--- src/rtl/iter_alu_if.sv ---
// Request/response bundle between the execute-stage control and the iterative ALU.
// The master issues operations and consumes results; the slave is the ALU itself.
interface iter_alu_if #(
   parameter int XLEN = 32
);
   logic            in_valid;
   logic            in_ready;
   logic [3:0]      alu_ctrl;
   logic [XLEN-1:0] src_a;
   logic [XLEN-1:0] src_b;
   logic            out_valid;
   logic            out_ready;
   logic [XLEN-1:0] result;
   logic            zero;
   logic            illegal;

   modport master (
      output in_valid, alu_ctrl, src_a, src_b, out_ready,
      input  in_ready, out_valid, result, zero, illegal
   );

   modport slave (
      input  in_valid, alu_ctrl, src_a, src_b, out_ready,
      output in_ready, out_valid, result, zero, illegal
   );
endinterface

--- src/rtl/iter_alu.sv ---
// Execute-stage ALU: single-cycle logic/arith/compare ops, bit-serial shifts,
// valid/ready handshakes on both sides so control can stall around long shifts.
module iter_alu #(
   parameter int XLEN    = 32,
   parameter int SHAMT_W = 5
) (
   input  logic      clk,
   input  logic      rst,
   iter_alu_if.slave bus
);

   localparam logic [3:0] OP_ADD  = 4'b0000;
   localparam logic [3:0] OP_SUB  = 4'b0001;
   localparam logic [3:0] OP_SLL  = 4'b0010;
   localparam logic [3:0] OP_SLT  = 4'b0011;
   localparam logic [3:0] OP_SLTU = 4'b0100;
   localparam logic [3:0] OP_XOR  = 4'b0101;
   localparam logic [3:0] OP_SRL  = 4'b0110;
   localparam logic [3:0] OP_SRA  = 4'b0111;
   localparam logic [3:0] OP_OR   = 4'b1000;
   localparam logic [3:0] OP_AND  = 4'b1001;
   localparam logic [3:0] OP_LUI  = 4'b1010;

   typedef enum logic [1:0] {IDLE, SHIFT, DONE} state_t;
   typedef enum logic [1:0] {SH_LEFT, SH_RIGHT, SH_ARITH} shift_kind_t;

   state_t              state_q, state_d;
   shift_kind_t         kind_q, kind_d;
   logic [XLEN-1:0]     result_q, result_d;
   logic                illegal_q, illegal_d;
   logic [SHAMT_W-1:0]  cnt_q, cnt_d;

   logic [XLEN-1:0]     op_result;
   logic                op_illegal;
   logic                op_is_shift;
   shift_kind_t         op_kind;
   logic [SHAMT_W-1:0]  shamt;
   logic [XLEN-1:0]     shifted;

   assign shamt = bus.src_b[SHAMT_W-1:0];

   always_comb begin
      op_result   = '0;
      op_illegal  = 1'b0;
      op_is_shift = 1'b0;
      op_kind     = SH_LEFT;
      case (bus.alu_ctrl)
         OP_ADD:  op_result = bus.src_a + bus.src_b;
         OP_SUB:  op_result = bus.src_a - bus.src_b;
         OP_SLT:  op_result = {{(XLEN-1){1'b0}}, ($signed(bus.src_a) < $signed(bus.src_b))};
         OP_SLTU: op_result = {{(XLEN-1){1'b0}}, (bus.src_a < bus.src_b)};
         OP_XOR:  op_result = bus.src_a ^ bus.src_b;
         OP_OR:   op_result = bus.src_a | bus.src_b;
         OP_AND:  op_result = bus.src_a & bus.src_b;
         OP_LUI:  op_result = bus.src_b;
         OP_SLL: begin
            op_is_shift = 1'b1;
            op_kind     = SH_LEFT;
         end
         OP_SRL: begin
            op_is_shift = 1'b1;
            op_kind     = SH_RIGHT;
         end
         OP_SRA: begin
            op_is_shift = 1'b1;
            op_kind     = SH_ARITH;
         end
         default: op_illegal = 1'b1;
      endcase
   end

   // The result register doubles as the shift register, so no separate datapath is needed.
   always_comb begin
      shifted = result_q;
      case (kind_q)
         SH_LEFT:  shifted = {result_q[XLEN-2:0], 1'b0};
         SH_RIGHT: shifted = {1'b0, result_q[XLEN-1:1]};
         SH_ARITH: shifted = {result_q[XLEN-1], result_q[XLEN-1:1]};
         default:  shifted = result_q;
      endcase
   end

   always_comb begin
      state_d   = state_q;
      kind_d    = kind_q;
      result_d  = result_q;
      illegal_d = illegal_q;
      cnt_d     = cnt_q;
      case (state_q)
         IDLE: begin
            if (bus.in_valid) begin
               illegal_d = op_illegal;
               if (op_is_shift) begin
                  result_d = bus.src_a;
                  cnt_d    = shamt;
                  kind_d   = op_kind;
                  state_d  = (shamt == '0) ? DONE : SHIFT;
               end else begin
                  result_d = op_result;
                  state_d  = DONE;
               end
            end
         end
         SHIFT: begin
            result_d = shifted;
            cnt_d    = cnt_q - SHAMT_W'(1);
            if (cnt_q == SHAMT_W'(1)) begin
               state_d = DONE;
            end
         end
         DONE: begin
            if (bus.out_ready) begin
               state_d = IDLE;
            end
         end
         default: state_d = IDLE;
      endcase
   end

   always_ff @(posedge clk) begin
      if (rst) begin
         state_q   <= IDLE;
         kind_q    <= SH_LEFT;
         result_q  <= '0;
         illegal_q <= 1'b0;
         cnt_q     <= '0;
      end else begin
         state_q   <= state_d;
         kind_q    <= kind_d;
         result_q  <= result_d;
         illegal_q <= illegal_d;
         cnt_q     <= cnt_d;
      end
   end

   assign bus.in_ready  = (state_q == IDLE);
   assign bus.out_valid = (state_q == DONE);
   assign bus.result    = result_q;
   assign bus.zero      = (result_q == '0);
   assign bus.illegal   = illegal_q;

endmodule

--- src/flat_wrapper.sv ---
// flat-port wrapper written by rule: the top's interface ports become plain ports
module iter_alu_flat 
#(
   parameter int XLEN    = 32,
   parameter int SHAMT_W = 5
)
  (clk, rst, bus_in_valid, bus_alu_ctrl, bus_src_a, bus_src_b, bus_out_ready, bus_in_ready, bus_out_valid, bus_result, bus_zero, bus_illegal);
  iter_alu_if #(.XLEN(XLEN)) bus_i ();
  input  logic clk;
  input  logic rst;
  input wire logic [$bits(bus_i.in_valid)-1:0] bus_in_valid;
  input wire logic [$bits(bus_i.alu_ctrl)-1:0] bus_alu_ctrl;
  input wire logic [$bits(bus_i.src_a)-1:0] bus_src_a;
  input wire logic [$bits(bus_i.src_b)-1:0] bus_src_b;
  input wire logic [$bits(bus_i.out_ready)-1:0] bus_out_ready;
  output wire logic [$bits(bus_i.in_ready)-1:0] bus_in_ready;
  output wire logic [$bits(bus_i.out_valid)-1:0] bus_out_valid;
  output wire logic [$bits(bus_i.result)-1:0] bus_result;
  output wire logic [$bits(bus_i.zero)-1:0] bus_zero;
  output wire logic [$bits(bus_i.illegal)-1:0] bus_illegal;
  assign bus_i.in_valid = bus_in_valid;
  assign bus_i.alu_ctrl = bus_alu_ctrl;
  assign bus_i.src_a = bus_src_a;
  assign bus_i.src_b = bus_src_b;
  assign bus_i.out_ready = bus_out_ready;
  assign bus_in_ready = bus_i.in_ready;
  assign bus_out_valid = bus_i.out_valid;
  assign bus_result = bus_i.result;
  assign bus_zero = bus_i.zero;
  assign bus_illegal = bus_i.illegal;
  iter_alu #(.XLEN(XLEN), .SHAMT_W(SHAMT_W)) u_core (.clk(clk), .rst(rst), .bus(bus_i));
endmodule
--- config.mk ---
export PLATFORM = ihp-sg13g2
export DESIGN_NAME = iter_alu_flat
export DESIGN_NICKNAME = d
export VERILOG_FILES = /design/src/rtl/iter_alu_if.sv /design/src/rtl/iter_alu.sv /design/src/flat_wrapper.sv
export SDC_FILE = /design/constraint.sdc
export NUM_CORES = 1
export LEC_CHECK = 0
export ABC_AREA = 0
export BUFFER_PORTS_ARGS = -buffer_cell sg13g2_buf_4
export CORE_AREA = 30 30 188 191
export DETAILED_ROUTE_END_ITERATION = 10
export DIE_AREA = 0 0 218 221
export PLACE_DENSITY = 0.75
export SLEW_MARGIN = 0
export SYNTH_ARGS = -nofsm -noshare
export SYNTH_HDL_FRONTEND = slang
export SYNTH_SLANG_ARGS = --single-unit
--- constraint.sdc ---
create_clock -name clk -period 4.4 [get_ports clk]
set_input_delay 0.88 -clock clk [delete_from_list [all_inputs] [get_ports clk]]
set_output_delay 0.88 -clock clk [all_outputs]
set_load 0.02 [all_outputs]
* Word-level counts from Yosys, hierarchy flattened
Cells that the tools add are included.
** Storage, ports and cells
- Flip-flop bits (word level) :: 42
- Bits in latches :: 0
- Memory bits (writable) :: 0
- Bits in read-only memories :: 0
- Bits of input ports :: 72
- Output and inout bits :: 36
- Word-level logic and storage cells :: 67
- Memories :: 0
** Operators by class
- Add/sub/neg operators :: 3
- $mul :: 0
- Div/mod/pow operators :: 0
- $lt $le $gt $ge :: 2
- Eq/ne operators :: 22
- Shifts and indexed selects :: 0
- Mux-type cells :: 17
- Bitwise logic cells :: 3
- Reduce and logical (&&, ||, !) cells :: 14
** Operators by type and width (number)
- $pmux W32 S8 :: 1
- $pmux W32 S3 :: 1
- $lt A32 B32 Y1 :: 2
- $mux W32 :: 2
- $pmux W32 S2 :: 1
- $add A32 B32 Y32 :: 1
- $and A32 B32 Y32 :: 1
- $logic_not A32 Y1 :: 1
- $or A32 B32 Y32 :: 1
- $sub A32 B32 Y32 :: 1
- $xor A32 B32 Y32 :: 1
- $eq A4 B3 Y1 const B :: 4
- $eq A4 B4 Y1 const B :: 3
- $reduce_and A3 Y1 :: 4
- $reduce_or A11 Y1 :: 1
- $mux W2 :: 5
- $mux W5 :: 2
- $pmux W5 S2 :: 1
- $eq A4 B2 Y1 const B :: 2
- $ne A2 B2 Y1 const B :: 3
- $pmux W2 S3 :: 1
- $eq A5 B1 Y1 const B :: 1
- $logic_not A5 Y1 :: 1
- $sub A5 B1 Y5 const B :: 1
- other kinds (14) :: 19

* Longest topological paths before layout
Gate-level depths: netlist (run 1).
- Depth in word-level cells :: 6
- Depth in mapped cells :: 21
- Gate-level depth less buffers :: 19

* Least setup slack after synthesis (run 1)
OpenSTA, ideal clock, no wires.
- Path type :: input to register
- Start :: input port bus_src_a[0]
- End :: register u_core.result_q[28], in the netlist u_core.bus.result[28]
- Setup time :: 0.125 ns
- Arrival :: 3.384 ns
- Required time :: 4.275 ns
- Setup slack :: 0.891 ns
- Stages on the path :: 21
- Path buffers :: 2
- Cell sequence :: buf_8 -> and2_2 -> buf_8 -> a221oi_1 -> o21ai_1 -> a221oi_1 -> o21ai_1 -> a221oi_1 -> nor2_2 -> o21ai_1 -> nand4_1 -> nand4_1 -> nand4_1 -> o21ai_1 -> a21o_2 -> inv_2 -> o21ai_1 -> o21ai_1 -> xnor2_1 -> a221oi_1 -> nor3_1
** Between the ends
- Longest elaborated chain between the ends :: 5
- Elaborated cells on any way between the ends :: 6
- Classes of those cells :: 2 x add/sub; 4 x mux
** Ends and longest elaborated chain
- start: declaration :: RTL line flat_wrapper.sv:13 : input wire logic [$bits(bus_i.src_a)-1:0] bus_src_a;
- $sub A32 B32 Y32 / $add A32 B32 Y32 (equally long branches) :: RTL line iter_alu.sv:49, iter_alu.sv:48
- $pmux W32 S8 * :: RTL line iter_alu.sv:47 : case (bus.alu_ctrl)
- $mux W32 * :: RTL line iter_alu.sv:93 : if (op_is_shift) begin
- $mux W32 * :: RTL line iter_alu.sv:91 : if (bus.in_valid) begin
- $pmux W32 S2 * :: RTL line iter_alu.sv:89 : case (state_q)
- end signal: assignment :: RTL line iter_alu.sv:130 : result_q <= result_d;
- end: declaration :: RTL line iter_alu.sv:29 : logic [XLEN-1:0] result_q, result_d;
Mark *: on every way between the ends. The rest lies on a longest branch, timed or not. The select of a mux whose other input is x is not followed.
A chain may end at the register's enable or synchronous reset.

* Worst setup path in the final report (run 1)
- Start :: input port bus_src_b[0]
- End :: register u_core.result_q[0], in the netlist u_core.bus.result[0]
** Between the ends
- Longest elaborated chain between the ends :: 5
- Elaborated cells on any way between the ends :: 11
- Classes of those cells :: 2 x add/sub; 2 x order compare; 4 x mux; 3 x bitwise
** Ends and longest elaborated chain
- start: declaration :: RTL line flat_wrapper.sv:14 : input wire logic [$bits(bus_i.src_b)-1:0] bus_src_b;
- $sub A32 B32 Y32, or another cell as far along :: RTL line iter_alu.sv:49 : OP_SUB: op_result = bus.src_a - bus.src_b;
- $pmux W32 S8 * :: RTL line iter_alu.sv:47
- $mux W32 * :: RTL line iter_alu.sv:93
- $mux W32 * :: RTL line iter_alu.sv:91
- $pmux W32 S2 * :: RTL line iter_alu.sv:89
Marks and branches as above.

==> flow_summary.toml, run 1 <==
[final_layout]
n_antenna_cell = 0
layout_common_cells = "156 x o21ai_1, 154 x nand2_1, 128 x a21oi_1, 111 x nor2_1, 111 x buf_1"
drive_above_1_share_pct = 9.00
fin_nets = 1457
layout_commonest_cell = "o21ai_1"
final_cells = 1389
synthToLayoutAreaGrowth_pct = 11.3

[min_path]
hold_path.class = "reg2reg"

[drt]
wl_per_cell_um = 27.3
drcViolationCount = 0
num_vias = 9248
route.metal4.wl_um = 2930
routed_wirelength_um = 37900
wl_metal3_um = 16900
metal2Wirelength_um = 18000
vias_per_cell = 6.66
dr.pass1.iters = 4
ant_nets = 0
detail_route.iter0.violations = 602

[sta]
fin_skew_ps = 2.66
finalCritPeriodShare_pct = 88.8
worst_slew_pin_slew_ps = 606
fanout_violations = 0
finalSetupViolCount = 0
clock.fmax_mhz = 256
holdWs_ps = 314
finalHoldViolations = 0
setup_tns_ps = 0
rsz0062_at_grt = "false"
max_slew_margin_pct = 75.8
slew_violations = 0
fin_crit_ps = 3910

[die]
tap_cells = 0
die_area_um2 = 48200
core_um2 = 25000
initial_core_util_pct = 54.2
num_rows = 42
ioPinCount = 108
dieHeight_um = 221
die_w_um = 218

[setup_path]
reg2regPathDepth = 11
crit_path_start_kind = "input port"
crit_cells = 21
cp-startpoint = "bus_src_b[0]"
path_cells = "buf_4, buf_1, nor2b_1, a221oi_1, o21ai_1, a21o_1, o21ai_1, nand4_1, nand3_1, a21oi_1, o21ai_1, nand2_1, nand4_1, nand4_1, o21ai_1, a22oi_1, nor3_1, nor4_1, nor3_1, a21o_1, a221oi_1"
critPathKind = "in2reg"
r2r_slack_ps = 2440
end_kind = "flop"
critPathRequiredTime_ps = 4430
crit_path_end = "u_core.bus.result[0]$_SDFFE_PP0P_"
crit_buf_inv = 2
cp_slowest_cell = "nand4_1"
arrival_ps = 3940
cp_common_cell = "o21ai_1"
critPathTopFamily = "compound AO/OA/AOI/OAI gates"
rr_endpoint = "u_core.bus.result[15]$_SDFFE_PP0P_"
r2r_start = "u_core.state_q[0]$_SDFFE_PP0P_"
slowest_delay_ps = 250
cp_max_fo = 8

[synthesis]
ys_seq_area_share_pct = 15.2
ys_warn_count = 1
synth_area_per_cell_um2 = 10.9
ys.flop_type = "dfrbpq_1"
ys_seq_elements = 42
ys_types = 38
synth_top_area_cell = "dfrbpq_1"
syn_area_um2 = 13600
synth_area_leaders = "dfrbpq_1 15%, o21ai_1 10%, a21oi_1 8.6%, nand2_1 8.2%, nor2_1 5.9%"
syn_inst = 1243
synth_top_area_share_pct = 15.2

[cts]
cts_sinks = 42
cts_tree = "done"
path_clk_slew_ps = 30
numCtsBuffers = 9
root_buffer = "buf_8"
insertion_delay_ps = 180
clk_path_buf_depth = 2
ctsHoldBuffers = 0
cts-resized-gates = 0
htreeDepth = 3
cts_setup_buffers = 0

[power_and_ir_drop]
sw_frac_of_total_pct = 35.3
comb_power_share_pct = 42.0
pwr-share-clk_pct = 18.2
leakagePower_nw = 672
p_seq_share_pct = 39.8
ir_worst_vdd_v = 0.00311
netSwitchingPower_mw = 0.536
p_int_mw = 0.982
p_per_area_nw_per_um2 = 101

[run_status]
status = "finished, final reports clean"

[global_route]
grt_max_degree = 9
track_usage_pct = 10.2
grt_pass1_vias = 8586
grt_overflow = 0
grt_pass1_wl_um = 58100
antenna_found_initial = 0

[flow_run]
drv_cap = 0

[placed_design]
portBuffers = 107
dp_hpwl_um = 31000
place_inst = 1374
place_congestion = 0.518
==> cell families after synthesis <==
family	synth area share, %
compound gates	29.0
xor+xnor	7.07
buf+inv	12.0
flops	15.2
mux	1.07
other cells	0.0536
simple gates	35.6
==> state kept, by name, indices dropped and copies added, names as in the netlist <==
| signal | flops |
|---|---|
| u_core.state_q | 2 |
| u_core.bus.illegal | 1 |
| u_core.bus.result | 32 |
| u_core.cnt_q | 5 |
| u_core.kind_q | 2 |
==> how the worst min path moves through the flow <==
stage                                          startpoint                         endpoint  slack [ps]  cells past startpoint
final                     u_core.bus.illegal$_SDFFE_PP0P_  u_core.bus.illegal$_SDFFE_PP0P_         310                      2
after global routing      u_core.bus.illegal$_SDFFE_PP0P_  u_core.bus.illegal$_SDFFE_PP0P_         340                      2
after CTS                 u_core.bus.illegal$_SDFFE_PP0P_  u_core.bus.illegal$_SDFFE_PP0P_         320                      2
after detailed placement  u_core.bus.illegal$_SDFFE_PP0P_  u_core.bus.illegal$_SDFFE_PP0P_         310                      2
after global placement    u_core.bus.illegal$_SDFFE_PP0P_  u_core.bus.illegal$_SDFFE_PP0P_         310                      2
after floorplan              u_core.cnt_q[2]$_SDFFE_PP0P_     u_core.cnt_q[2]$_SDFFE_PP0P_         290                      2
==> power by group through the flow <==
stage	Combinational (mW)	Sequential [mW]	Clock (mW)
floorplan	0.436	0.611	0
finish	0.637	0.605	0.277
CTS	0.629	0.604	0.281
global placement	0.619	0.609	0
global route	0.699	0.609	0.299
detailed placement	0.627	0.609	0
==> through the flow <==
step / power [mW] / cell area, µm² / util (%) / setup WS, ps
after global routing: 1.61 / 15100 / 60.3 / 154
after floorplan: 1.05 / 13800 / - / 891
final: 1.52 / 15100 / 60.3 / 494
after CTS: 1.51 / 15100 / 60.3 / 562
after detailed placement: 1.24 / 14800 / 59.3 / 359
after global placement: 1.23 / 14800 / 59.3 / 444
==> final cells by class <==
type	instances	area (µm²)
multi-input cells	1026	9860
flip-flops and latches	42	2060
clock buffers	9	212
tie cells	42	305
fillers	1531	9920
repair buffers	218	2360
inverters	46	254
clock inverters	6	32.7
==> worst min-delay path: stages (launching register included) <==
cell and delay, ps:
dfrbpq_1 190, o21ai_1 50, a21oi_1 50
==> cell usage after synthesis, types with 37 or more instances <==
cell      number
buf_1         95
a221oi_1      50
nand3_1       64
a21oi_1      128
xnor2_1       39
o21ai_1      156
nor3_1        37
nand2b_1      44
nor2_1       111
inv_1         44
nand2_1      154
nor2b_1       44
dfrbpq_1      42
==> routing by layer <==
layer   up-vias  global-route usage, %  part of all wire (%)
Metal4        6                  0.338                   7.7
Metal3      477                   16.4                    45
Metal2     4162                   25.0                    48
Metal5        -                      0                  0.15
Metal1     4603                      -                     -
No activity file was read; power rests on OpenSTA's default activity.
==> run 2, diff against run 1 <==
Settings changed: BUFFER_PORTS_ARGS -buffer_cell sg13g2_buf_4 to -buffer_cell sg13g2_buf_2, CTS_BUF_LIST from default to sg13g2_buf_4 sg13g2_buf_8.
==> run 2 against run 1 <==
Net effect:
- critical path depth unchanged
- register-to-register slack improved by 170 ps
- combinational power fell by 3.8%
- critical endpoint is now u_core.bus.result[28]$_SDFFE_PP0P_
- largest cell class unchanged
==> flow_summary.toml, run 2 (synthesized netlist as in run 1, its figures left out) <==
[die]
core_um2 = 25000
initial_core_util_pct = 54.2
tap_cells = 0
num_rows = 42
ioPinCount = 108
die_w_um = 218
dieHeight_um = 221
die_area_um2 = 48200

[cts]
cts_sinks = 42
cts-resized-gates = 0
path_clk_slew_ps = 30
ctsHoldBuffers = 0
clk_path_buf_depth = 2
root_buffer = "buf_8"
cts_tree = "done"
htreeDepth = 3
numCtsBuffers = 9
cts_setup_buffers = 0
insertion_delay_ps = 190

[placed_design]
post-place-ws_ps = 372
portBuffers = 107
place_congestion = 0.548
dp_hpwl_um = 30900

[final_layout]
layout_commonest_cell = "o21ai_1"
layout_common_cells = "156 x o21ai_1, 154 x nand2_1, 128 x a21oi_1, 117 x buf_1, 111 x nor2_1"
synthToLayoutAreaGrowth_pct = 7.28
fin_nets = 1463
largest_register_ffs = 32
n_antenna_cell = 0
drive_above_1_share_pct = 8.96

[run_status]
status = "finished, final reports clean"

[global_route]
antenna_found_initial = 0
grt_pass1_vias = 8680
grt_max_degree = 9
track_usage_pct = 10.2
grt_overflow = 0
grt_pass1_wl_um = 58400

[sta]
slew_violations = 0
finalHoldViolations = 0
fanout_violations = 0
fin_skew_ps = 7.94
finalSetupViolCount = 0
finalCritPeriodShare_pct = 88.6
fin_ws_ps = 499
rsz0062_at_grt = "false"
clock.fmax_mhz = 256
fin_crit_ps = 3900
worst_slew_pin_slew_ps = 574
setup_tns_ps = 0
max_slew_margin_pct = 77.1

[setup_path]
cp_common_cell = "o21ai_1"
crit_path_start_kind = "input port"
cp_max_fo = 7
critPathKind = "in2reg"
end_kind = "flop"
arrival_ps = 3970
path_cells = "buf_2, buf_1, and2_1, a221oi_1, o21ai_1, a221oi_1, o21ai_1, a221oi_1, nor2_2, o21ai_1, nand4_1, nand4_1, nand4_1, o21ai_1, a21o_2, inv_2, o21ai_1, o21ai_1, xnor2_1, a221oi_1, nor3_1"
cp_slowest_cell = "a221oi_1"
critPathRequiredTime_ps = 4470
slowest_delay_ps = 330

[drt]
wl_per_cell_um = 27.3
dr.pass1.iters = 5
num_vias = 9409
detail_route.iter0.violations = 671
ant_nets = 0
routed_wirelength_um = 38100
drcViolationCount = 0
vias_per_cell = 6.74

[power_and_ir_drop]
p_per_area_nw_per_um2 = 103
ir_worst_vdd_v = 0.00281
leakagePower_nw = 700

[min_path]
hold_path.class = "reg2reg"

[flow_run]
drv_cap = 0
==> run 2: final timing paths <==
check / startpoint / endpoint / slack, ps / depth (start not counted)
max reg2reg: u_core.state_q[0]$_SDFFE_PP0P_ / u_core.bus.result[20]$_SDFFE_PP0P_ / 2610 / 12
min reg2reg: u_core.bus.illegal$_SDFFE_PP0P_ / u_core.bus.illegal$_SDFFE_PP0P_ / 310 / 2
max: bus_src_b[1] / u_core.bus.result[28]$_SDFFE_PP0P_ / 500 / 21
min: u_core.bus.illegal$_SDFFE_PP0P_ / u_core.bus.illegal$_SDFFE_PP0P_ / 310 / 2
==> run 2: cell type report <==
cell class              count  area [µm²]
multi-input cells        1026        9860
clock inverters             6        32.7
tie cells                  42         305
repair buffers            224        1820
fillers                  1517       10500
inverters                  46         254
clock buffers               9         212
flip-flops and latches     42        2060
==> run 2: metal layers <==
metal   routed length, µm  GRT usage, %  part of all wire, %  vias to the layer above
Metal5                 96             0                 0.25                        -
Metal4               3060         0.402                  8.0                       14
Metal3              17200          16.3                   45                      519
Metal2              17800          25.3                   47                     4252
Metal1                  -             -                    -                     4624
==> run 2: where the power goes <==
group	switching, mW	internal [mW]
combinational	0.380	0.232
sequential	0.0360	0.568
clock	0.130	0.155
==> run 2: through the flow <==
step / instance area, µm² / hold WS [ps] / utilization, % / cells / total power, mW
3_3_place_gp: 14300 / 295 / 57.2 / 1380 / 1.20
6_report: 14500 / 307 / 58.2 / 1395 / 1.50
2_1_floorplan: 13800 / 293 / - / 1284 / 1.05
3_5_place_dp: 14300 / 296 / 57.2 / 1380 / 1.21
5_1_grt: 14500 / 337 / 58.2 / 1395 / 1.59
4_1_cts: 14500 / 306 / 58.2 / 1395 / 1.49
==> run 2: worst max-delay path: cells and delay by family <==
kind,cells,cell delay (ps)
AO/OA/AOI/OAI,11,1900
XOR/XNOR,1,100
AND/OR/NAND/NOR,6,860
buffers and inverters,3,220
==> run 3, diff against run 2 <==
==> constraint.sdc (replaced) <==
create_clock -name clk -period 4.4 [get_ports clk]
set_input_delay 0.88 -clock clk [delete_from_list [all_inputs] [get_ports clk]]
set_output_delay 0.88 -clock clk [all_outputs]
set_load 0.05 [all_outputs]
==> run 3 against run 2 <==
Net effect:
- sequential cell count unchanged
- cell count down 0.22%
- routed wire length increased by 0.80%
- critical path type unchanged
- largest power group unchanged
==> flow_summary.toml, run 3 (synthesized netlist as in run 1, its figures left out) <==
[run_status]
status = "finished, final reports clean"

[placed_design]
dp_hpwl_um = 31200
place_inst = 1377
post-place-ws_ps = 365
place_congestion = 0.547
portBuffers = 107

[sta]
fin_crit_ps = 3970
fanout_violations = 0
worst_slew_pin_slew_ps = 585
slew_violations = 0
finalHoldViolations = 0
fin_ws_ps = 429
clock.fmax_mhz = 252
max_slew_margin_pct = 76.7
fin_skew_ps = 7.05
finalCritPeriodShare_pct = 90.3
holdWs_ps = 318
finalSetupViolCount = 0
rsz0062_at_grt = "false"
setup_tns_ps = 0

[drt]
route.metal4.wl_um = 3450
wl_metal3_um = 16900
metal2Wirelength_um = 17900
dr.pass1.iters = 6
vias_per_cell = 6.76
num_vias = 9412
detail_route.iter0.violations = 806
wl_per_cell_um = 27.6
routed_wirelength_um = 38400
ant_nets = 0
drcViolationCount = 0

[setup_path]
slowest_delay_ps = 340
critPathRequiredTime_ps = 4460
r2r_start = "u_core.state_q[0]$_SDFFE_PP0P_"
rr_endpoint = "u_core.cnt_q[2]$_SDFFE_PP0P_"
cp-startpoint = "bus_src_b[1]"
crit_buf_inv = 3
cp_max_fo = 7
reg2regPathDepth = 8
crit_path_end = "u_core.bus.result[28]$_SDFFE_PP0P_"
crit_path_start_kind = "input port"
r2r_slack_ps = 2710
end_kind = "flop"
path_cells = "buf_2, buf_1, and2_1, a221oi_1, o21ai_1, a221oi_1, o21ai_1, a221oi_1, nor2_2, o21ai_1, nand4_1, nand4_1, nand4_1, o21ai_1, a21o_2, inv_2, o21ai_1, o21ai_1, xnor2_1, a221oi_1, nor3_1"
arrival_ps = 4040
critPathTopFamily = "compound AO/OA/AOI/OAI gates"
cp_common_cell = "o21ai_1"
critPathKind = "in2reg"
crit_cells = 21
cp_slowest_cell = "a221oi_1"

[cts]
root_buffer = "buf_8"
cts_sinks = 42
cts_tree = "done"
insertion_delay_ps = 180
htreeDepth = 3
path_clk_slew_ps = 40
ctsHoldBuffers = 0
cts_setup_buffers = 0
numCtsBuffers = 9
clk_path_buf_depth = 2
cts-resized-gates = 0

[die]
dieHeight_um = 221
initial_core_util_pct = 54.2
num_rows = 42
core_um2 = 25000
die_area_um2 = 48200
ioPinCount = 108
die_w_um = 218
tap_cells = 0

[final_layout]
fin_nets = 1460
n_antenna_cell = 0
largest_register_ffs = 32
layout_commonest_cell = "o21ai_1"
final_util_pct = 58.1
drive_above_1_share_pct = 8.98
layout_common_cells = "156 x o21ai_1, 154 x nand2_1, 128 x a21oi_1, 114 x buf_1, 111 x nor2_1"
synthToLayoutAreaGrowth_pct = 7.12
final_cells = 1392

[min_path]
hp-start = "u_core.bus.illegal$_SDFFE_PP0P_"
hold_path.class = "reg2reg"

[global_route]
grt_overflow = 0
grt_pass1_vias = 8641
grt_pass1_wl_um = 58500
antenna_found_initial = 0
grt_use_metal4_pct = 0.274
grt_max_degree = 9
track_usage_pct = 10.3
metal2_usage_pct = 25.3
grt.busiest_layer = "Metal2"
use_metal3_pct = 16.5

[power_and_ir_drop]
p_per_area_nw_per_um2 = 106
ir_worst_vdd_v = 0.00340
leakagePower_nw = 700

[flow_run]
drv_cap = 0
-- run 3: final cells by class --
type                            count  area, µm²
Fill cell                        1538      10500
Multi-Input combinational cell   1026       9860
Sequential cell                    42       2060
Timing Repair Buffer              221       1800
Tie cell                           42        305
Inverter                           46        254
Clock buffer                        9        212
Clock inverter                      6       32.7
-- run 3: where the power goes --
group | switching [mW] | internal [mW]
Clock | 0.124 | 0.155
Sequential | 0.0363 | 0.568
Combinational | 0.420 | 0.232
-- run 3: worst min-delay path by stage --
stage / endpoint / slack, ps / cells after the start
2_1_floorplan: u_core.cnt_q[2]$_SDFFE_PP0P_ / 290 / 2
3_3_place_gp: u_core.bus.illegal$_SDFFE_PP0P_ / 290 / 2
3_5_place_dp: u_core.bus.illegal$_SDFFE_PP0P_ / 300 / 2
4_1_cts: u_core.bus.illegal$_SDFFE_PP0P_ / 320 / 2
5_1_grt: u_core.bus.illegal$_SDFFE_PP0P_ / 340 / 2
6_report: u_core.bus.illegal$_SDFFE_PP0P_ / 320 / 2
-- run 3: worst reg2reg max path, stage delays in order, from the launching register on --
cell and delay (ps):
dfrbpq_1 180, buf_1 150, nand2b_1 280, buf_1 240, buf_1 210, buf_1 170, mux2_1 160, a22oi_1 100
nor2_1 80
-- run 3: routing by layer --
| metal | part of all wire, % | up-vias |
|---|---|---|
| Metal5 | 0.51 | - |
| Metal3 | 44 | 537 |
| Metal1 | - | 4614 |
| Metal2 | 47 | 4233 |
| Metal4 | 9.0 | 28 |
-- run 3: through the flow --
stage / instance area (µm²) / power (mW)
floorplan: 13800 / 1.08
global placement: 14300 / 1.24
detailed placement: 14300 / 1.25
CTS: 14500 / 1.53
global route: 14500 / 1.62
finish: 14500 / 1.54
